Note: the PDK is modified. The flow below ran on ASAP7 with modified .lib files, in which the cells' delays, pin capacitances and power were randomly rescaled. The results are therefore not those of the original ASAP7. The other PDK files (.lef, .gds, wire RC) are unchanged.

===== src/rtl/uart_prog_loader.sv =====
// Serial program loader: receives a framed image over 8N1 UART, writes it into
// the instruction ROM and holds the CPU in reset until the checksum verifies.
module uart_prog_loader #(
  parameter int unsigned CLKS_PER_BIT = 868,
  parameter int unsigned ADDR_W       = 6,
  parameter int unsigned TIMEOUT_CLKS = 1_000_000
) (
  input  logic              clk,
  input  logic              rst,
  input  logic              uart_rx,
  output logic              rom_we,
  output logic [ADDR_W-1:0] rom_addr,
  output logic [31:0]       rom_wdata,
  output logic              cpu_rst_n,
  output logic              busy,
  output logic              done,
  output logic              err
);

  localparam int unsigned     CntW    = $clog2(CLKS_PER_BIT);
  localparam logic [CntW-1:0] BitEnd  = CntW'(CLKS_PER_BIT - 1);
  localparam logic [CntW-1:0] HalfEnd = CntW'(CLKS_PER_BIT / 2 - 1);
  localparam int unsigned     Depth   = 1 << ADDR_W;

  typedef enum logic [1:0] {RxIdle, RxStart, RxData, RxStop} rx_state_e;
  typedef enum logic [2:0] {StIdle, StLen, StData, StCsum, StAbort} fr_state_e;

  // Receiver state
  logic            rx_meta_q, rx_sync_q, rx_prev_q;
  rx_state_e       rx_state_q, rx_state_d;
  logic [CntW-1:0] bit_cnt_q, bit_cnt_d;
  logic [2:0]      bit_idx_q, bit_idx_d;
  logic [7:0]      shreg_q, shreg_d;
  logic            byte_valid, frame_err;

  // Frame state
  fr_state_e   st_q, st_d;
  logic [7:0]  len_q, len_d, word_idx_q, word_idx_d, sum_q, sum_d;
  logic [1:0]  lane_q, lane_d;
  logic [31:0] asm_q, asm_d, to_cnt_q, to_cnt_d;
  logic        rom_we_q, rom_we_d;
  logic [ADDR_W-1:0] rom_addr_q, rom_addr_d;
  logic [31:0] rom_wdata_q, rom_wdata_d;
  logic        busy_q, busy_d, done_q, done_d, err_q, err_d;
  logic        hold_q, hold_d, cpu_rst_n_q, cpu_rst_n_d;
  logic        in_frame, to_hit, abort;

  // Two-flop synchronizer plus one delayed copy for falling-edge detection
  always_ff @(posedge clk) begin
    if (rst) begin
      rx_meta_q <= 1'b1;
      rx_sync_q <= 1'b1;
      rx_prev_q <= 1'b1;
    end else begin
      rx_meta_q <= uart_rx;
      rx_sync_q <= rx_meta_q;
      rx_prev_q <= rx_sync_q;
    end
  end

  // Receiver next state: start-bit qualify, 8 data bits LSB first, stop bit
  always_comb begin
    rx_state_d = rx_state_q;
    bit_cnt_d  = bit_cnt_q;
    bit_idx_d  = bit_idx_q;
    shreg_d    = shreg_q;
    byte_valid = 1'b0;
    frame_err  = 1'b0;
    unique case (rx_state_q)
      RxIdle: begin
        // Edge, not level, so a line held low after a framing error cannot retrigger
        if (rx_prev_q && !rx_sync_q) begin
          bit_cnt_d  = '0;
          rx_state_d = RxStart;
        end
      end
      RxStart: begin
        if (bit_cnt_q == HalfEnd) begin
          bit_cnt_d  = '0;
          bit_idx_d  = '0;
          rx_state_d = rx_sync_q ? RxIdle : RxData;
        end else begin
          bit_cnt_d = bit_cnt_q + CntW'(1);
        end
      end
      RxData: begin
        if (bit_cnt_q == BitEnd) begin
          bit_cnt_d = '0;
          shreg_d   = {rx_sync_q, shreg_q[7:1]};
          bit_idx_d = bit_idx_q + 3'd1;
          if (bit_idx_q == 3'd7) rx_state_d = RxStop;
        end else begin
          bit_cnt_d = bit_cnt_q + CntW'(1);
        end
      end
      RxStop: begin
        if (bit_cnt_q == BitEnd) begin
          rx_state_d = RxIdle;
          byte_valid = rx_sync_q;
          frame_err  = !rx_sync_q;
        end else begin
          bit_cnt_d = bit_cnt_q + CntW'(1);
        end
      end
      default: rx_state_d = RxIdle;
    endcase
  end

  // Receiver state register
  always_ff @(posedge clk) begin
    if (rst) begin
      rx_state_q <= RxIdle;
      bit_cnt_q  <= '0;
      bit_idx_q  <= '0;
      shreg_q    <= '0;
    end else begin
      rx_state_q <= rx_state_d;
      bit_cnt_q  <= bit_cnt_d;
      bit_idx_q  <= bit_idx_d;
      shreg_q    <= shreg_d;
    end
  end

  assign in_frame = (st_q == StLen) || (st_q == StData) || (st_q == StCsum);
  assign to_hit   = (TIMEOUT_CLKS != 0) && (to_cnt_q == 32'(TIMEOUT_CLKS - 1));

  // Frame FSM next state and registered outputs
  always_comb begin
    st_d        = st_q;
    len_d       = len_q;
    word_idx_d  = word_idx_q;
    sum_d       = sum_q;
    lane_d      = lane_q;
    asm_d       = asm_q;
    to_cnt_d    = to_cnt_q;
    rom_we_d    = 1'b0;
    rom_addr_d  = rom_addr_q;
    rom_wdata_d = rom_wdata_q;
    busy_d      = busy_q;
    done_d      = done_q;
    err_d       = err_q;
    hold_d      = hold_q;
    abort       = 1'b0;
    if (in_frame) to_cnt_d = byte_valid ? '0 : to_cnt_q + 32'd1;
    unique case (st_q)
      StIdle: begin
        if (byte_valid && shreg_q == 8'hA5) begin
          st_d     = StLen;
          busy_d   = 1'b1;
          hold_d   = 1'b1;
          done_d   = 1'b0;
          err_d    = 1'b0;
          to_cnt_d = '0;
        end
      end
      StLen: begin
        if (byte_valid) begin
          if (shreg_q == 8'h00 || 32'(shreg_q) > Depth) begin
            abort = 1'b1;
          end else begin
            len_d      = shreg_q;
            word_idx_d = '0;
            lane_d     = '0;
            sum_d      = '0;
            st_d       = StData;
          end
        end
      end
      StData: begin
        if (byte_valid) begin
          sum_d                     = sum_q + shreg_q;
          lane_d                    = lane_q + 2'd1;
          asm_d[{lane_q, 3'b000} +: 8] = shreg_q;
          if (lane_q == 2'd3) begin
            rom_we_d    = 1'b1;
            rom_addr_d  = ADDR_W'(word_idx_q);
            rom_wdata_d = {shreg_q, asm_q[23:0]};
            word_idx_d  = word_idx_q + 8'd1;
            if (word_idx_q == 8'(len_q - 8'd1)) st_d = StCsum;
          end
        end
      end
      StCsum: begin
        if (byte_valid) begin
          if (shreg_q == sum_q) begin
            st_d   = StIdle;
            done_d = 1'b1;
            busy_d = 1'b0;
            hold_d = 1'b0;
          end else begin
            abort = 1'b1;
          end
        end
      end
      StAbort: st_d = StIdle;
      default: st_d = StIdle;
    endcase
    if (in_frame && !byte_valid && (frame_err || to_hit)) abort = 1'b1;
    if (abort) begin
      st_d   = StAbort;
      err_d  = 1'b1;
      busy_d = 1'b0;
    end
    // hold stays set after an abort so a partially written image never runs
    cpu_rst_n_d = !hold_d;
  end

  // Frame state and output registers
  always_ff @(posedge clk) begin
    if (rst) begin
      st_q        <= StIdle;
      len_q       <= '0;
      word_idx_q  <= '0;
      sum_q       <= '0;
      lane_q      <= '0;
      asm_q       <= '0;
      to_cnt_q    <= '0;
      rom_we_q    <= 1'b0;
      rom_addr_q  <= '0;
      rom_wdata_q <= '0;
      busy_q      <= 1'b0;
      done_q      <= 1'b0;
      err_q       <= 1'b0;
      hold_q      <= 1'b0;
      cpu_rst_n_q <= 1'b0;
    end else begin
      st_q        <= st_d;
      len_q       <= len_d;
      word_idx_q  <= word_idx_d;
      sum_q       <= sum_d;
      lane_q      <= lane_d;
      asm_q       <= asm_d;
      to_cnt_q    <= to_cnt_d;
      rom_we_q    <= rom_we_d;
      rom_addr_q  <= rom_addr_d;
      rom_wdata_q <= rom_wdata_d;
      busy_q      <= busy_d;
      done_q      <= done_d;
      err_q       <= err_d;
      hold_q      <= hold_d;
      cpu_rst_n_q <= cpu_rst_n_d;
    end
  end

  assign rom_we    = rom_we_q;
  assign rom_addr  = rom_addr_q;
  assign rom_wdata = rom_wdata_q;
  assign cpu_rst_n = cpu_rst_n_q;
  assign busy      = busy_q;
  assign done      = done_q;
  assign err       = err_q;

endmodule

===== config.mk =====
export PLATFORM = asap7
export DESIGN_NAME = uart_prog_loader
export DESIGN_NICKNAME = d
export VERILOG_FILES = /design/src/rtl/uart_prog_loader.sv
export SDC_FILE = /design/constraint.sdc
export NUM_CORES = 1
export LEC_CHECK = 0
export BC_NLDM_LIB_FILES = /design/modified/asap7sc7p5t_AO_RVT_FF_nldm_211120.lib /design/modified/asap7sc7p5t_INVBUF_RVT_FF_nldm_220122.lib /design/modified/asap7sc7p5t_OA_RVT_FF_nldm_211120.lib /design/modified/asap7sc7p5t_SIMPLE_RVT_FF_nldm_211120.lib /design/modified/asap7sc7p5t_SEQ_RVT_FF_nldm_220123.lib
export BUFFER_PORTS_ARGS = -buffer_cell BUFx2_ASAP7_75t_R
export CORE_AREA = 1 1 19.3 19.5
export CORNER = BC
export CTS_CLUSTER_DIAMETER = 15
export DETAILED_ROUTE_END_ITERATION = 16
export DIE_AREA = 0 0 20.3 20.5
export GPL_ROUTABILITY_DRIVEN = 0
export SETUP_SLACK_MARGIN = 50.0
export SYNTH_ARGS = -nofsm -noshare
export SYNTH_HDL_FRONTEND = slang
export SYNTH_SLANG_ARGS = --single-unit

===== constraint.sdc =====
# times in ps, capacitances in fF
create_clock -name clk -period 359 [get_ports clk]
set_clock_uncertainty 5 [all_clocks]
set_input_delay 35.9 -clock clk [delete_from_list [all_inputs] [get_ports clk]]
set_output_delay 35.9 -clock clk [all_outputs]
set_load 1 [all_outputs]

===== asap7_excerpts/config.mk =====
# From asap7/config.mk (excerpt)
# The design's config.mk overrides what is set with ?=.
export DONT_USE_CELLS          = *x1p*_ASAP7* *xp*_ASAP7*
export DONT_USE_CELLS          += SDF* ICG*
export IO_PLACER_H             ?= M4
export IO_PLACER_V             ?= M5
export MIN_ROUTING_LAYER       ?= M2
export MIN_CLK_ROUTING_LAYER   ?= M4
export MAX_ROUTING_LAYER       ?= M7

===== asap7_excerpts/tech.lef =====
# From asap7/lef/asap7_tech_1x_201209.lef (excerpt)
LAYER M2
  TYPE ROUTING ;
  DIRECTION HORIZONTAL ;
  WIDTH 0.018 ;
  PITCH 0.045 0.036 ;
END M2
LAYER M3
  TYPE ROUTING ;
  DIRECTION VERTICAL ;
  PITCH 0.036 ;
  WIDTH 0.018 ;
END M3
LAYER M4
  TYPE ROUTING ;
  DIRECTION HORIZONTAL ;
  PITCH 0.048 ;
  WIDTH 0.024 ;
END M4
LAYER M5
  TYPE ROUTING ;
  DIRECTION VERTICAL ;
  PITCH 0.048 ;
  WIDTH 0.024 ;
END M5
LAYER M6
  TYPE ROUTING ;
  DIRECTION HORIZONTAL ;
  PITCH 0.064 ;
  WIDTH 0.032 ;
END M6
LAYER M7
  TYPE ROUTING ;
  DIRECTION VERTICAL ;
  PITCH 0.064 ;
  WIDTH 0.032 ;
  TYPE ROUTING ;
  DIRECTION VERTICAL ;
END M7
# From asap7/lef/asap7sc7p5t_28_R_1x_220121a.lef (excerpt)
SITE asap7sc7p5t
  CLASS CORE ;
  SIZE 0.054 BY 0.270 ;
END asap7sc7p5t

===== asap7_excerpts/setRC.tcl =====
# From asap7/setRC.tcl (excerpt)
# kohm/um and fF/um, for estimates until the routed wires are extracted.
set_layer_rc -layer M2 -resistance 4.62311E-02 -capacitance 1.84542E-01
set_layer_rc -layer M3 -resistance 3.63251E-02 -capacitance 1.53955E-01
set_layer_rc -layer M4 -resistance 2.03083E-02 -capacitance 1.89434E-01
set_layer_rc -layer M5 -resistance 1.93005E-02 -capacitance 1.71593E-01
set_layer_rc -layer M6 -resistance 1.18619E-02 -capacitance 1.76146E-01
set_layer_rc -layer M7 -resistance 1.25311E-02 -capacitance 1.47030E-01
set_wire_rc -signal -resistance 3.23151E-02 -capacitance 1.73323E-01
set_wire_rc -clock -resistance 5.13971E-02 -capacitance 1.44549E-01

===== asap7_excerpts/modified/cells.lib =====
/* modified .lib (not the original values) */
/* An excerpt, not the whole library; the values are the modified ones that the flow read. It holds,
   for a selection of cell families, the type with the most instances after synthesis (run 1). It
   also covers part of the worst setup path after layout (run 1). Delay tables are given for some
   arcs of that path, cut to the rows and columns near its slews and loads. Where several tables fit
   an arc's edges, the slowest sets its delay; tables that set no delay on this path are left out.
   The other tables are samples, cut to their first index points. Units and nominal conditions, the
   same in each file, are given once. Everything else is left out. */
/* /design/modified/asap7sc7p5t_AO_RVT_FF_nldm_211120.lib (modified) */
library (asap7sc7p5t_AO_RVT_FF_nldm_211120) {
  delay_model : table_lookup;
  capacitive_load_unit (1,ff);
  leakage_power_unit : "1pW";
  time_unit : "1ps";
  voltage_unit : "1V";
  input_threshold_pct_fall : 50;
  input_threshold_pct_rise : 50;
  nom_voltage : 0.77;
  output_threshold_pct_fall : 50;
  output_threshold_pct_rise : 50;
  slew_lower_threshold_pct_fall : 10;
  slew_lower_threshold_pct_rise : 10;
  slew_upper_threshold_pct_fall : 90;
  slew_upper_threshold_pct_rise : 90;
  lu_table_template (delay_template_7x7_x1) {
    variable_1 : input_net_transition;
    variable_2 : total_output_net_capacitance;
  }
  cell (AO21x1_ASAP7_75t_R) {
    area : 0.08748;
    leakage_power () {
      value : 110.72;
    }
    pin (Y) {
      direction : output;
      function : "(A1 * A2) + (B)";
      max_capacitance : 46.08;
      timing () {
        related_pin : "A1";
        timing_sense : positive_unate;
        timing_type : combinational;
        cell_rise (delay_template_7x7_x1) {
          index_1 ("5, 10, 20");
          index_2 ("0.72, 1.44");
          values ( \
            "12.0594, 14.2841", \
            "12.9181, 15.1464", \
            "14.3398, 16.6088" \
          );
        }
      }
    }
    pin (A1) {
      direction : input;
      capacitance : 0.601408;
      rise_capacitance : 0.601408;
      fall_capacitance : 0.593249;
    }
    pin (A2) {
      direction : input;
      capacitance : 0.615148;
      rise_capacitance : 0.615148;
      fall_capacitance : 0.614981;
    }
    pin (B) {
      direction : input;
      capacitance : 0.615429;
      rise_capacitance : 0.608013;
      fall_capacitance : 0.615429;
    }
  }
}
/* /design/modified/asap7sc7p5t_INVBUF_RVT_FF_nldm_220122.lib (modified) */
library (asap7sc7p5t_INVBUF_RVT_FF_nldm_211120) {
  lu_table_template (delay_template_7x7_x1) {
    variable_1 : input_net_transition;
    variable_2 : total_output_net_capacitance;
  }
  cell (BUFx2_ASAP7_75t_R) {
    area : 0.0729;
    leakage_power () {
      value : 96.5462;
    }
    pin (Y) {
      direction : output;
      function : "A";
      max_capacitance : 92.16;
      timing () {
        related_pin : "A";
        timing_sense : positive_unate;
        timing_type : combinational;
        cell_rise (delay_template_7x7_x1) {
          index_1 ("5, 10, 20");
          index_2 ("1.44, 2.88");
          values ( \
            "14.8863, 17.5691", \
            "16.675, 19.351", \
            "19.8449, 22.5042" \
          );
        }
      }
    }
    pin (A) {
      direction : input;
      capacitance : 0.450093;
      rise_capacitance : 0.450093;
      fall_capacitance : 0.449831;
    }
  }
  cell (INVx1_ASAP7_75t_R) {
    area : 0.04374;
    leakage_power () {
      value : 51.2074;
    }
    pin (Y) {
      direction : output;
      function : "!A";
      max_capacitance : 46.08;
    }
    pin (A) {
      direction : input;
      capacitance : 0.540136;
      rise_capacitance : 0.540106;
      fall_capacitance : 0.540136;
    }
  }
  cell (INVx2_ASAP7_75t_R) {
    area : 0.05832;
    pin (Y) {
      direction : output;
      function : "!A";
      max_capacitance : 92.16;
      timing () {
        related_pin : "A";
        timing_sense : negative_unate;
        timing_type : combinational;
        cell_rise (delay_template_7x7_x1) {
          index_1 ("10, 20, 40");
          index_2 ("1.44, 2.88");
          values ( \
            "8.47456, 11.5145", \
            "11.1496, 15.2049", \
            "14.8203, 20.184" \
          );
        }
      }
    }
    pin (A) {
      direction : input;
      capacitance : 1.04316;
      rise_capacitance : 1.0424;
      fall_capacitance : 1.04316;
    }
  }
}
/* /design/modified/asap7sc7p5t_OA_RVT_FF_nldm_211120.lib (modified) */
library (asap7sc7p5t_OA_RVT_FF_nldm_211120) {
  lu_table_template (delay_template_7x7_x1) {
    variable_1 : input_net_transition;
    variable_2 : total_output_net_capacitance;
  }
  power_lut_template (power_template_7x7_x1) {
    variable_1 : input_transition_time;
    variable_2 : total_output_net_capacitance;
  }
  cell (OA211x2_ASAP7_75t_R) {
    area : 0.11664;
    leakage_power () {
      value : 103.278;
    }
    pin (Y) {
      direction : output;
      function : "(A1 * B * C) + (A2 * B * C)";
      max_capacitance : 92.16;
      internal_power () {
        related_pin : "C";
        when : "(!A1 * A2 * B)";
        rise_power (power_template_7x7_x1) {
          index_1 ("5, 10, 20");
          index_2 ("1.44, 2.88");
          values ( \
            "0.258802, 0.265568", \
            "0.256402, 0.262939", \
            "0.253423, 0.258945" \
          );
        }
      }
    }
    pin (A1) {
      direction : input;
      capacitance : 0.459991;
      rise_capacitance : 0.456143;
      fall_capacitance : 0.459991;
    }
    pin (A2) {
      direction : input;
      capacitance : 0.484856;
      rise_capacitance : 0.484557;
      fall_capacitance : 0.484856;
    }
    pin (B) {
      direction : input;
      capacitance : 0.371464;
      rise_capacitance : 0.371464;
      fall_capacitance : 0.365747;
    }
    pin (C) {
      direction : input;
      capacitance : 0.380172;
      rise_capacitance : 0.380172;
      fall_capacitance : 0.373271;
    }
  }
  cell (OA21x2_ASAP7_75t_R) {
    area : 0.10206;
    pin (Y) {
      direction : output;
      function : "(A1 * B) + (A2 * B)";
      max_capacitance : 92.16;
      timing () {
        related_pin : "B";
        timing_sense : positive_unate;
        timing_type : combinational;
        when : "(A1 * A2)";
        cell_fall (delay_template_7x7_x1) {
          index_1 ("10, 20");
          index_2 ("1.44, 2.88");
          values ( \
            "16.6795, 19.1081", \
            "20.2874, 22.76" \
          );
        }
      }
    }
    pin (A1) {
      direction : input;
      capacitance : 0.525603;
      rise_capacitance : 0.518602;
      fall_capacitance : 0.525603;
    }
    pin (A2) {
      direction : input;
      capacitance : 0.551216;
      rise_capacitance : 0.551216;
      fall_capacitance : 0.551158;
    }
    pin (B) {
      direction : input;
      capacitance : 0.540873;
      rise_capacitance : 0.540873;
      fall_capacitance : 0.534864;
    }
  }
}
/* /design/modified/asap7sc7p5t_SIMPLE_RVT_FF_nldm_211120.lib (modified) */
library (asap7sc7p5t_SIMPLE_RVT_FF_nldm_250407) {
  lu_table_template (delay_template_7x7) {
    variable_1 : input_net_transition;
    variable_2 : total_output_net_capacitance;
  }
  power_lut_template (power_template_7x7) {
    variable_1 : input_transition_time;
    variable_2 : total_output_net_capacitance;
  }
  cell (AND3x1_ASAP7_75t_R) {
    area : 0.08748;
    cell_leakage_power : 73.5098;
    leakage_power () {
      value : 73.5098;
    }
    pin (Y) {
      direction : output;
      function : "(A * B * C)";
      max_capacitance : 46.08;
      timing () {
        related_pin : "A";
        timing_sense : positive_unate;
        timing_type : combinational;
        cell_rise (delay_template_7x7) {
          index_1 ("5, 10");
          index_2 ("0.72, 1.44");
          values ( \
            "15.5534, 18.0812", \
            "16.7933, 19.3071" \
          );
        }
      }
    }
    pin (A) {
      direction : input;
      capacitance : 0.463859;
      rise_capacitance : 0.46322;
      fall_capacitance : 0.463859;
    }
    pin (B) {
      direction : input;
      capacitance : 0.434837;
      rise_capacitance : 0.434837;
      fall_capacitance : 0.426906;
    }
    pin (C) {
      direction : input;
      capacitance : 0.458246;
      rise_capacitance : 0.458246;
      fall_capacitance : 0.449769;
    }
  }
  cell (FAx1_ASAP7_75t_R) {
    area : 0.20412;
    cell_leakage_power : 187.605;
    leakage_power () {
      value : 187.605;
    }
    pin (CON) {
      direction : output;
      function : "(!A * !B) + (!A * !CI) + (!B * !CI)";
      max_capacitance : 46.08;
    }
    pin (SN) {
      direction : output;
      function : "(A * B * !CI) + (A * !B * CI) + (!A * B * CI) + (!A * !B * !CI)";
      max_capacitance : 46.08;
    }
    pin (A) {
      direction : input;
      capacitance : 2.02285;
      rise_capacitance : 2.02285;
      fall_capacitance : 2.02099;
    }
    pin (B) {
      direction : input;
      capacitance : 2.21956;
      rise_capacitance : 2.21632;
      fall_capacitance : 2.21956;
    }
    pin (CI) {
      direction : input;
      capacitance : 1.63478;
      rise_capacitance : 1.63255;
      fall_capacitance : 1.63478;
    }
  }
  cell (MAJx2_ASAP7_75t_R) {
    area : 0.13122;
    pin (Y) {
      direction : output;
      function : "(A * B) + (A * C) + (B * C)";
      max_capacitance : 92.16;
      timing () {
        related_pin : "C";
        timing_sense : positive_unate;
        timing_type : combinational;
        when : "(!A * B)";
        cell_fall (delay_template_7x7) {
          index_1 ("10, 20");
          index_2 ("1.44, 2.88, 5.76");
          values ( \
            "25.4159, 28.5181, 33.6444", \
            "28.3956, 31.4913, 36.6204" \
          );
        }
      }
    }
    pin (A) {
      direction : input;
      capacitance : 0.653488;
      rise_capacitance : 0.653488;
      fall_capacitance : 0.653185;
    }
    pin (B) {
      direction : input;
      capacitance : 1.23819;
      rise_capacitance : 1.22725;
      fall_capacitance : 1.23819;
    }
    pin (C) {
      direction : input;
      capacitance : 1.06629;
      rise_capacitance : 1.06376;
      fall_capacitance : 1.06629;
    }
  }
  cell (NAND2x1_ASAP7_75t_R) {
    area : 0.08748;
    cell_leakage_power : 87.6274;
    leakage_power () {
      value : 87.6274;
    }
    pin (Y) {
      direction : output;
      function : "(!A) + (!B)";
      max_capacitance : 46.08;
      timing () {
        related_pin : "A";
        timing_sense : negative_unate;
        timing_type : combinational;
        cell_rise (delay_template_7x7) {
          index_1 ("5, 10");
          index_2 ("0.72, 1.44, 2.88");
          values ( \
            "8.60798, 10.8305, 15.1507", \
            "10.4273, 12.6631, 17.0127" \
          );
        }
      }
      internal_power () {
        related_pin : "B";
        rise_power (power_template_7x7) {
          index_1 ("5, 10");
          index_2 ("0.72, 1.44");
          values ( \
            "0.31079, 0.339794", \
            "0.283459, 0.308623" \
          );
        }
      }
    }
    pin (A) {
      direction : input;
      capacitance : 1.02503;
      rise_capacitance : 1.02503;
      fall_capacitance : 0.993044;
    }
    pin (B) {
      direction : input;
      capacitance : 1.02652;
      rise_capacitance : 1.02499;
      fall_capacitance : 1.02652;
    }
  }
  cell (NOR2x1_ASAP7_75t_R) {
    area : 0.08748;
    cell_leakage_power : 55.0475;
    leakage_power () {
      value : 55.0475;
    }
    pin (Y) {
      direction : output;
      function : "(!A * !B)";
      max_capacitance : 46.08;
      timing () {
        related_pin : "B";
        timing_sense : negative_unate;
        timing_type : combinational;
        cell_rise (delay_template_7x7) {
          index_1 ("5, 10, 20");
          index_2 ("0.72, 1.44");
          values ( \
            "6.15223, 8.17344", \
            "7.57127, 9.713", \
            "9.39231, 12.2596" \
          );
        }
      }
    }
    pin (A) {
      direction : input;
      capacitance : 1.14391;
      rise_capacitance : 1.10539;
      fall_capacitance : 1.14391;
    }
    pin (B) {
      direction : input;
      capacitance : 1.1594;
      rise_capacitance : 1.1594;
      fall_capacitance : 1.15734;
    }
  }
  cell (OR2x2_ASAP7_75t_R) {
    area : 0.08748;
    pin (Y) {
      direction : output;
      function : "(A) + (B)";
      max_capacitance : 92.16;
      timing () {
        related_pin : "B";
        timing_sense : positive_unate;
        timing_type : combinational;
        cell_fall (delay_template_7x7) {
          index_1 ("5, 10, 20");
          index_2 ("1.44, 2.88, 5.76");
          values ( \
            "19.6323, 22.5935, 27.5567", \
            "21.436, 24.4024, 29.3629", \
            "25.1013, 28.0512, 33.0231" \
          );
        }
      }
    }
    pin (A) {
      direction : input;
      capacitance : 0.602825;
      rise_capacitance : 0.589587;
      fall_capacitance : 0.602825;
    }
    pin (B) {
      direction : input;
      capacitance : 0.600644;
      rise_capacitance : 0.600644;
      fall_capacitance : 0.600045;
    }
  }
  cell (OR3x1_ASAP7_75t_R) {
    area : 0.08748;
    cell_leakage_power : 88.8242;
    leakage_power () {
      value : 88.8242;
    }
    pin (Y) {
      direction : output;
      function : "(A) + (B) + (C)";
      max_capacitance : 46.08;
    }
    pin (A) {
      direction : input;
      capacitance : 0.68638;
      rise_capacitance : 0.68638;
      fall_capacitance : 0.68509;
    }
    pin (B) {
      direction : input;
      capacitance : 0.643846;
      rise_capacitance : 0.631533;
      fall_capacitance : 0.643846;
    }
    pin (C) {
      direction : input;
      capacitance : 0.678581;
      rise_capacitance : 0.664821;
      fall_capacitance : 0.678581;
    }
  }
  cell (XOR2x2_ASAP7_75t_R) {
    area : 0.16038;
    cell_leakage_power : 211.345;
    leakage_power () {
      value : 211.345;
    }
    pin (Y) {
      direction : output;
      function : "(A * !B) + (!A * B)";
      max_capacitance : 92.16;
      timing () {
        related_pin : "A";
        timing_sense : non_unate;
        timing_type : combinational;
        cell_rise (delay_template_7x7) {
          index_1 ("5, 10");
          index_2 ("1.44, 2.88");
          values ( \
            "19.2461, 21.4001", \
            "20.4687, 22.6261" \
          );
        }
      }
    }
    pin (A) {
      direction : input;
      capacitance : 1.07549;
      rise_capacitance : 0.992217;
      fall_capacitance : 1.07549;
    }
    pin (B) {
      direction : input;
      capacitance : 1.16828;
      rise_capacitance : 1.16828;
      fall_capacitance : 1.16122;
    }
  }
}
/* /design/modified/asap7sc7p5t_SEQ_RVT_FF_nldm_220123.lib (modified) */
library (asap7sc7p5t_SEQ_RVT_FF_nldm_220123) {
  lu_table_template (delay_template_7x7) {
    variable_1 : input_net_transition;
    variable_2 : total_output_net_capacitance;
  }
  power_lut_template (passive_power_template_7x1) {
    variable_1 : input_transition_time;
  }
  cell (DFFHQNx1_ASAP7_75t_R) {
    area : 0.2916;
    leakage_power () {
      value : 173.303;
    }
    pin (QN) {
      direction : output;
      function : "IQN";
      max_capacitance : 46.08;
      timing () {
        related_pin : "CLK";
        timing_sense : non_unate;
        timing_type : rising_edge;
        cell_fall (delay_template_7x7) {
          index_1 ("5, 10, 20, 40");
          index_2 ("0.72, 1.44");
          values ( \
            "36.7319, 40.7995", \
            "38.4704, 42.5415", \
            "41.5655, 45.6377", \
            "46.0482, 50.1079" \
          );
        }
      }
    }
    pin (CLK) {
      direction : input;
      capacitance : 0.370627;
      rise_capacitance : 0.367389;
      fall_capacitance : 0.370627;
      internal_power () {
        when : "(!D * !QN)";
        fall_power (passive_power_template_7x1) {
          index_1 ("5, 10");
          values ( \
            "1.33579, 1.325" \
          );
        }
      }
    }
    pin (D) {
      direction : input;
      capacitance : 0.441158;
      rise_capacitance : 0.441158;
      fall_capacitance : 0.439672;
    }
    ff (IQN,IQNN) {
      clocked_on : "CLK";
      next_state : "!D";
    }
  }
}

Results with the modified .lib:
---- Word-level counts from Yosys, hierarchy flattened ----
Cells that the tools add are included.
W data, S select, Z words.
operators by class
  add/sub/neg operators ................... 8
  magnitude comparators ................... 1
  equal/unequal tests ..................... 36
  shift-type cells ........................ 2
  muxes and demuxes ....................... 66
  bitwise operators ....................... 3
  reduce and logical (&&, ||, !) cells .... 34
operator list
  kind                      number
  $mux W32                  4
  $mux W10                  4
  $mux W8                   5
  $pmux W10 S4              1
  $mux W3                   11
  $add A32 B1 Y32 const B   1
  $bwmux W32                1
  $eq A32 B20 Y1 const B    1
  $pmux W8 S2               2
  $shift A8 B7 Y32 const A  1
  $shiftx A8 B7 Y32         1
  $ne A2 B2 Y1 const B      11
  $mux W1                   21
  $mux W2                   9
  $eq A8 B8 Y1              2
  $reduce_and A8 Y1         2
  $ne A3 B3 Y1 const B      5
  $pmux W3 S4               1
  $add A10 B1 Y10 const B   1
  $eq A10 B10 Y1 const B    1
  $eq A10 B9 Y1 const B     1
  $reduce_and A5 Y1         2
  $reduce_bool A2 Y1        5
  $ne A3 B2 Y1 const B      3
  other kinds (30)          54
word-level totals
  flip-flop bits (word level) ............. 163
  input bits .............................. 3
  output and inout bits ................... 43

---- Logic depth before layout (Yosys ltp) ----
Gate-level depths: netlist (run 1).
  depth after elaboration ................. 9
  mapped depth ............................ 13
  gate-level depth less buffers ........... 13

---- Worst setup path before layout (run 1) ----
No wires, ideal clock.
  kind .................................... register -> register
  from .................................... register shreg_q[0]
  to ...................................... register sum_q[7]
  library setup time ...................... 17.2 ps
  arrival ................................. 314.8 ps
  data required time ...................... 336.8 ps
  path slack .............................. 22.0 ps
  cell stages (with the launch flop) ...... 14
  path buffers ............................ 0
  period minus slack after synthesis ...... 337.0 ps
  cell sequence ........................... DFFHQNx1 OR2x2 MAJx2 MAJx2 INVx1 FAx1 INVx1 FAx1 MAJx2 MAJx2 XNOR2x2 OA21x2 NOR2x1 OA21x2
between the ends
  cells in the longest elaborated chain, start to end .. 4
ends and longest elaborated chain
  element                                                  RTL line  RTL
  start: declaration                                       33        logic [7:0] shreg_q, shreg_d;
  start signal: assignment                                 120       shreg_q <= shreg_d;
  $gt A8 B7 Y1 / $logic_not A8 Y1 (equally long branches)  158       if (shreg_q == 8'h00 || 32'(shreg_q) > Depth) begin
  $logic_or A1 B1 Y1                                       158
  $ne A2 B2 Y1 (no line)                                   --
  $reduce_and A4 Y1 (no line)                              --
  end signal: assignment                                   230       sum_q <= sum_d;
  end: declaration                                         38        logic [7:0] len_q, len_d, word_idx_q, word_idx_d, sum_q, sum_d;
Parallel ways exist; a longest one is shown, timed or not. The select of a mux whose other input is x is not followed.
A chain may end at the register's enable or synchronous reset.

---- Worst setup path in the final report (run 1) ----
  from .................................... register shreg_q[0]
  to ...................................... register sum_q[5]
The elaborated chain is that of the path after synthesis.

---- The excerpt's cells in the synthesized netlist (run 1) ----
cells by type
  cell              number  area (µm²)
  DFFHQNx1          155     45.198
  BUFx2             115     8.384
  NAND2x1           106     9.273
  INVx1             90      3.937
  OA211x2           89      10.381
  OR3x1             46      4.024
  AND3x1            36      3.149
  OA21x2            23      2.347
  NOR2x1            22      1.925
  XOR2x2            19      3.047
  AO21x1            17      1.487
  OR2x2             14      1.225
  FAx1              4       0.816
  MAJx2             4       0.525
  INVx2             1       0.058
  other types (19)  171     19.493
  all cells         912     115.269

---- Slew, load and delay along the final worst setup path (run 1) ----
With extracted wires. A load is pins plus wire; the timer also models wire resistance, so a delay can differ from the table's value at that load.
launch
  kind .................................... register -> register
  launch clock arrival .................... 68.7 ps
arcs
  cell      arc        edge in and out  input wire delay (ps)  slew at the input (ps)  load capacitance (fF)  arc delay (ps)
  DFFHQNx1  CLK to QN  rise to fall     0.0                    13.6                    1.30                   42.8
  OR2x2     B to Y     fall to fall     0.1                    18.7                    1.78                   25.3
  MAJx2     C to Y     fall to fall     0.1                    10.9                    1.28                   25.3
  MAJx2     C to Y     fall to fall     0.1                    10.9                    1.11                   24.9
  INVx2     A to Y     fall to rise     0.1                    10.6                    1.69                   9.1
  FAx1      CI to CON  rise to fall     0.1                    10.8                    0.57                   14.7
  INVx1     A to Y     fall to rise     0.0                    25.6                    1.71                   18.3
  FAx1      CI to CON  rise to fall     0.1                    22.7                    1.75                   25.0
  INVx1     A to Y     fall to rise     0.1                    35.3                    2.14                   23.2
  FAx1      A to SN    rise to fall     0.1                    29.2                    0.86                   41.5
  OR3x1     C to Y     fall to fall     0.1                    37.0                    0.65                   29.3
  OA21x2    B to Y     fall to fall     0.0                    10.3                    1.23                   16.4
  NOR2x1    B to Y     fall to rise     0.1                    9.7                     0.49                   6.8
at the end point
  arrival ................................. 372.4 ps
  data required time ...................... 411.1 ps
  path slack .............................. 38.7 ps

Results with the modified .lib:
==> key figures, run 1 <==
Final layout
  • ANT cells: 0
  • Finished Layout Cells: between 1000 and 1500
  • FILL cells: 1539
  • Multi-input logic area: 54.9 µm²
  • Area growth, synth to finish: 5.92%
  • Post-route cell area: about 120 µm²
  • Register area: roughly 45 µm²
  • Nets: 884
  • Share of cells above drive strength 1: 0.375

CTS
  • Num CTS Buffers: 17
  • Clock slew at reported path FFs: about 14 ps
  • Clk buf depth: 2
  • Htree depth: 4
  • CTS tree: done
  • Root Driver: BUFx4
  • Later-pin clock latency in the skew report: about 70 ps
  • Clock sink count: about 160

STA
  • Post-route setup TNS: 0 ps
  • Tcrit/Tclk final: 0.892
  • Post-layout min period: around 320 ps
  • Max-slew violation count: 0
  • Slew @ Worst Pin: approximately 150 ps
  • RSZ-0062 raised after global routing: true
  • Final Hold Viols: 0
  • Hold WS: between 1.5 and 2 ps
  • Slew margin rel.: 0.532
  • Final setup viols: 0
  • Maximum clock rate: between 3000 and 4000 MHz

Synthesis
  • Share of async-settable or async-resettable flops after synthesis: 0
  • Cell Area, Synth: roughly 120 µm²
  • Post-synthesis cell count: a little over 900
  • Synth unique cells: 34
  • Syn. warnings: 1
  • Register area share after synthesis: 0.392
  • Top FF cell, synth: DFFHQNx1
  • Average cell area after synthesis: approximately 0.13 µm²
  • Syn Nets: a little over 900
  • Yosys reg bits: ~160

Run
  • Max cap viols: 0

Power and ir drop
  • P_leak: approximately 98 nW
  • Logic pwr share: 0.115
  • Power per cell area: roughly 20000 nW/µm²
  • Peak supply drop: roughly 5.5 mV
  • P_int: ~2 mW
  • Reg power frac: 0.514
  • Switch Pwr: just under 400 µW
  • Switching Fraction: 0.161
  • Clk pwr share: 0.371

Placed design
  • DP Cell Count: around 1000
  • Port Buffers: between 40 and 50
  • Dpl cell area: between 100 and 150 µm²
  • Hpwl dp: 1310 µm

Route
  • Via count: 7029
  • Total routed wirelength: 1910 µm
  • Antenna-violating nets left: 0
  • Initial DRC Count: approximately 200
  • Post-detailed-route wirelength per cell: between 1.5 and 2 µm
  • DR pass1 iterations: 4
  • Via density per instance: between 6 and 7
  • Drt drc: 0

GRT
  • GR Util All Layers: 0.0570
  • Number of global-route vias before repair: around 6500
  • Largest net degree at the start of global routing: 90
  • Grt total ovfl: 0
  • First-pass GRT wire length: between 3000 and 4000 µm

Floorplanning
  • Die height: approximately 20 µm
  • # IOs: 46
  • Die area: between 400 and 500 µm²
  • Site row count: just under 70
  • Core box area: about 340 µm²
  • Die W: between 20 and 25 µm
  • Starting Density: 0.344

Hold path
  • Hold path cells: 3
  • Hold WC Path Type: in -> reg

Setup path
  • Crit-path leading delay family: adder cells
  • Worst setup SP type: flop
  • Reg2Reg Depth: 12
  • CP cell instances: OR2x2 > MAJx2 > MAJx2 > INVx2 > FAx1 > INVx1 > FAx1 > INVx1 > FAx1 > OR3x1 > OA21x2 > NOR2x1
  • Req. time, crit path: slightly above 400 ps
  • CP Max Fanout: 2
  • CP peak stage delay: between 40 and 50 ps
  • Buf+Inv Stages, Crit Path: 3
  • CP Depth: 12
  • CP Capture Type: flop
  • Slowest cell on crit path: DFFHQNx1
  • WS Path Type: reg -> reg
  • Most frequent cell on the critical path: FAx1
  • CP Data Arrival Time: 372 ps

Outcome
  • Status: complete, no violations
==> power groups by stage <==
stage                     Sequential, mW  Combinational [mW]  Clock (mW)
after floorplan                     1.28               0.278           0
final                               1.24               0.278       0.897
after detailed placement            1.28               0.271           0
after global placement              1.28               0.272           0
after global routing                1.24               0.291       0.926
after CTS                           1.24               0.280       0.906
==> synth_stat cells (17+ instances only) <==
master | n | share of area
OR4x1 | 23 | 0.020
AND3x1 | 36 | 0.027
BUFx2 | 115 | 0.073
NAND2x1 | 106 | 0.080
AO21x1 | 17 | 0.013
INVx1 | 90 | 0.034
DFFHQNx1 | 155 | 0.39
OA211x2 | 89 | 0.090
OR3x1 | 46 | 0.035
XNOR2x2 | 17 | 0.024
AND2x2 | 30 | 0.023
OA21x2 | 23 | 0.020
BUFx3 | 22 | 0.017
OAI21x1 | 18 | 0.018
XOR2x2 | 19 | 0.026
NOR2x1 | 22 | 0.017
==> worst paths after layout <==
path | startpoint | to | slack, ps
max reg2reg | shreg_q[0] | sum_q[5] | 39
min reg2reg | rx_meta_q | rx_sync_q | 28
min | rst | bit_idx_q[2] | 2
max | shreg_q[0] | sum_q[5] | 39
==> through the flow <==
| step | power (mW) | setup WS, ps | utilization |
|---|---|---|---|
| 2_1_floorplan | 1.55 | 26.1 | - |
| 3_3_place_gp | 1.55 | 27.1 | 0.338 |
| 3_5_place_dp | 1.55 | 27.2 | 0.338 |
| 4_1_cts | 2.43 | 39.1 | 0.362 |
| 5_1_grt | 2.46 | 23.7 | 0.364 |
| 6_report | 2.42 | 38.7 | 0.364 |
==> timing repair <==
action	CTS	global route
hold buffers	2	0
endpoints found under the hold margin	1	0
setup buffers	12	8
gates cloned	0	0
pin swaps	8	5
setup endpoints to repair	55	51
resized for setup	3	5
==> area by class of cell <==
type                       instances  area share
sequential                       155       0.370
clock buffer                      18      0.0302
timing repair buffer              90      0.0608
clock inverter                    14      0.0239
tap                              136      0.0325
multi-input combinational        522       0.449
inverter                          91      0.0330
==> placed cells by master (no fill, tap or decap), types with 2 or more instances in the layout <==
cell type     instances
AND2x2               30
AND2x4                2
AND3x1               36
AND4x1               11
AND5x1                2
AO21x1               17
AO32x1                2
AOI211x1              4
AOI21x1              11
AOI22x1               2
BUFx10               16
BUFx2                47
BUFx3                39
BUFx6f                4
CKINVDCx5p33          5
DFFHQNx1            153
DFFHQNx2              2
FAx1                  4
INVx1                88
INVx2                 4
INVx5                 3
MAJx2                 4
NAND2x1             106
NOR2x1               22
NOR3x1                4
OA211x2              89
OA21x2               23
OAI21x1              18
OR2x2                14
OR3x1                40
OR3x2                 6
OR4x1                22
OR5x1                12
XNOR2x2              17
XOR2x2               19
==> kinds of logic after synthesis <==
group           Yosys count  share of synthesized area
simple gates            310                      0.248
buf+inv                 235                      0.133
compound gates          168                      0.166
flops                   155                      0.392
xor+xnor                 36                     0.0501
fa+ha+maj                 8                     0.0116
==> worst reg2reg max path, stage delays in order, from the launching register on <==
cell,delay (ps)
DFFHQNx1,43
OR2x2,25
MAJx2,25
MAJx2,25
INVx2,9
FAx1,15
INVx1,18
FAx1,25
INVx1,23
FAx1,42
OR3x1,29
OA21x2,16
NOR2x1,7
==> sequential cells by signal, summed over array words and instances, names as in the netlist, 6 cells and up <==
| signal | count |
|---|---|
| shreg_q | 8 |
| rom_addr | 6 |
| sum_q | 8 |
| bit_cnt_q | 10 |
| len_q | 8 |
| to_cnt_q | 32 |
| asm_q | 24 |
| word_idx_q | 8 |
| rom_wdata | 32 |
==> layer usage <==
| layer | global-route usage | routed length [µm] |
|---|---|---|
| M5 | 0.0130 | 33 |
| M2 | 0.137 | 872 |
| M6 | 0 | 0 |
| M7 | 0 | 0 |
| M3 | 0.110 | 888 |
| M4 | 0.0179 | 111 |
Power figures use the tool's default switching activity.
==> inputs of run 2 (changes only) <==
==> constraint.sdc (replaced) <==
# times in ps, capacitances in fF
create_clock -name clk -period 359 [get_ports clk]
set_clock_uncertainty 5 [all_clocks]
set_input_delay 71.8 -clock clk [delete_from_list [all_inputs] [get_ports clk]]
set_output_delay 71.8 -clock clk [all_outputs]
set_load 1 [all_outputs]
Results with the modified .lib:
==> run 2 against run 1 <==
  * Total power rose by 3.9%
  * Largest cell class unchanged
  * Maximum frequency fell by 0.97%
  * Design area fell by 0.43%
==> key figures, run 2 (synthesis gave the netlist of run 1 again) <==
Final layout
  • Nets: about 900
  • Share of cells above drive strength 1: 0.378
  • FILL cells: 1597
  • Commonest non-fill, non-tap cell in the layout: DFFHQNx1
  • Area growth, synth to finish: 5.46%
  • ANT cells: 0
  • Commonest non-fill, non-tap cells in the layout: DFFHQNx1, NAND2x1, OA211x2, INVx1
  • Register area: between 40 and 50 µm²
  • Multi-input logic area: ~55 µm²

Route
  • Post-detailed-route wirelength per cell: around 1.9 µm
  • Initial DRC Count: about 200
  • Via count: around 7000
  • Total routed wirelength: approximately 1900 µm
  • Antenna-violating nets left: 0
  • DR pass1 iterations: 3
  • Via density per instance: ~6.9
  • Drt drc: 0

CTS
  • Clk buf depth: 2
  • CTS tree: done
  • Root Driver: BUFx4
  • Later-pin clock latency in the skew report: 68 ps
  • Clock sink count: 155
  • Count of hold buffers inserted by post-cts repair: 0
  • Htree depth: 4
  • Num CTS Buffers: 17
  • Clock slew at reported path FFs: between 10 and 15 ps

Setup path
  • Slowest cell on crit path: FAx1
  • R2R Path End: sum_q[5]
  • Req. time, crit path: between 400 and 500 ps
  • CP cell instances: OR2x2 > MAJx2 > MAJx2 > INVx2 > FAx1 > INVx1 > FAx1 > INVx1 > FAx1 > OR3x1 > OA21x2 > NOR2x1
  • Reg2Reg Depth: 12
  • CP Data Arrival Time: 374 ps
  • CP Max Fanout: 2
  • WS Path Type: reg -> reg
  • Setup slack, reg-to-reg: ~36 ps
  • CP Capture Type: flop
  • Worst setup SP type: flop
  • Most frequent cell on the critical path: FAx1
  • CP peak stage delay: roughly 46 ps
  • Critical R2R Launch: sum_q[0]

Run
  • Max cap viols: 0

Floorplanning
  • Site row count: 68
  • # IOs: 46
  • Core box area: between 300 and 400 µm²
  • Die height: approximately 20 µm
  • Die area: approximately 420 µm²
  • Die W: 20.3 µm
  • Starting Density: 0.344

STA
  • Final setup viols: 0
  • RSZ-0062 raised after global routing: true
  • Max-slew violation count: 0
  • Maximum clock rate: between 3000 and 4000 MHz
  • Tcrit/Tclk final: 0.901
  • Min setup slack post-route: roughly 36 ps
  • Post-route setup TNS: 0 ps
  • Final Hold Viols: 0
  • Slew @ Worst Pin: about 92 ps
  • Slew margin rel.: 0.713
  • Post-layout min period: roughly 320 ps

GRT
  • Largest net degree at the start of global routing: 53
  • Grt total ovfl: 0
  • First-pass GRT wire length: 3060 µm
  • GR Util All Layers: 0.0567
  • Number of global-route vias before repair: 6271

Placed design
  • Dpl ws: 24.0 ps
  • Port Buffers: 45
  • Hpwl dp: about 1300 µm

Power and ir drop
  • Power per cell area: around 21000 nW/µm²
  • Peak supply drop: approximately 6.7 mV
  • P_leak: around 100 nW

Hold path
  • Min-Delay Endpoint: rx_meta_q
  • Hold path cells: 2
  • Hold WC Path Type: in -> reg
  • Worst Hold Launch: uart_rx

Outcome
  • Status: complete, no violations
==> run 2: cell type report <==
cell class | instances | share of cell area
clock buffers | 21 | 0.0362
clock inverters | 10 | 0.0101
inverters | 91 | 0.0331
multi-input cells | 523 | 0.453
flip-flops and latches | 155 | 0.372
well taps | 136 | 0.0326
repair buffers | 94 | 0.0634
==> run 2: repair_timing <==
action	4_1_cts	5_1_grt
pin swaps	5	8
gates resized for setup	3	7
endpoints found under the setup margin	55	59
setup buffers	11	14
cloned	0	1
==> run 2: where the power goes <==
part           switching (mW)  internal [mW]
Sequential             0.0124           1.23
Combinational           0.136          0.167
Clock                   0.225          0.741
==> run 2: worst max-delay path by stage <==
stage,start,to,slack (ps),depth (start not counted)
2_1_floorplan,shreg_q[0],sum_q[7],26,13
3_3_place_gp,sum_q[0],sum_q[5],27,12
3_5_place_dp,sum_q[0],sum_q[5],24,12
4_1_cts,shreg_q[0],sum_q[5],36,12
5_1_grt,sum_q[0],sum_q[5],23,12
6_report,sum_q[0],sum_q[5],36,12
==> run 2: per-stage QoR <==
step,util,area [µm²],cells,total power [mW],hold WS [ps]
5_1_grt,0.363,122,1030,2.55,13.1
4_1_cts,0.358,120,1015,2.49,14.8
3_3_place_gp,0.338,113,973,1.56,30.5
3_5_place_dp,0.338,113,973,1.55,29.5
6_report,0.363,122,1030,2.51,17.1
2_1_floorplan,-,115,912,1.55,29.0
==> run 2: critical path: cells and delay by family, from the launching register on <==
kind,cells,cell delay [ps]
flip-flops,1,45
AO/OA/AOI/OAI,1,16
adder cells (fa/ha/maj),5,137
AND/OR/NAND/NOR,3,59
buffers and inverters,3,49
==> run 2: metal layers <==
| metal | track usage | up-vias | wire length [µm] |
|---|---|---|---|
| M7 | 0 | - | 0 |
| M6 | 0 | 0 | 0 |
| M5 | 0.0145 | 0 | 34 |
| M4 | 0.0158 | 34 | 105 |
| M3 | 0.110 | 249 | 918 |
| M2 | 0.136 | 3878 | 874 |
| M1 | - | 2915 | - |
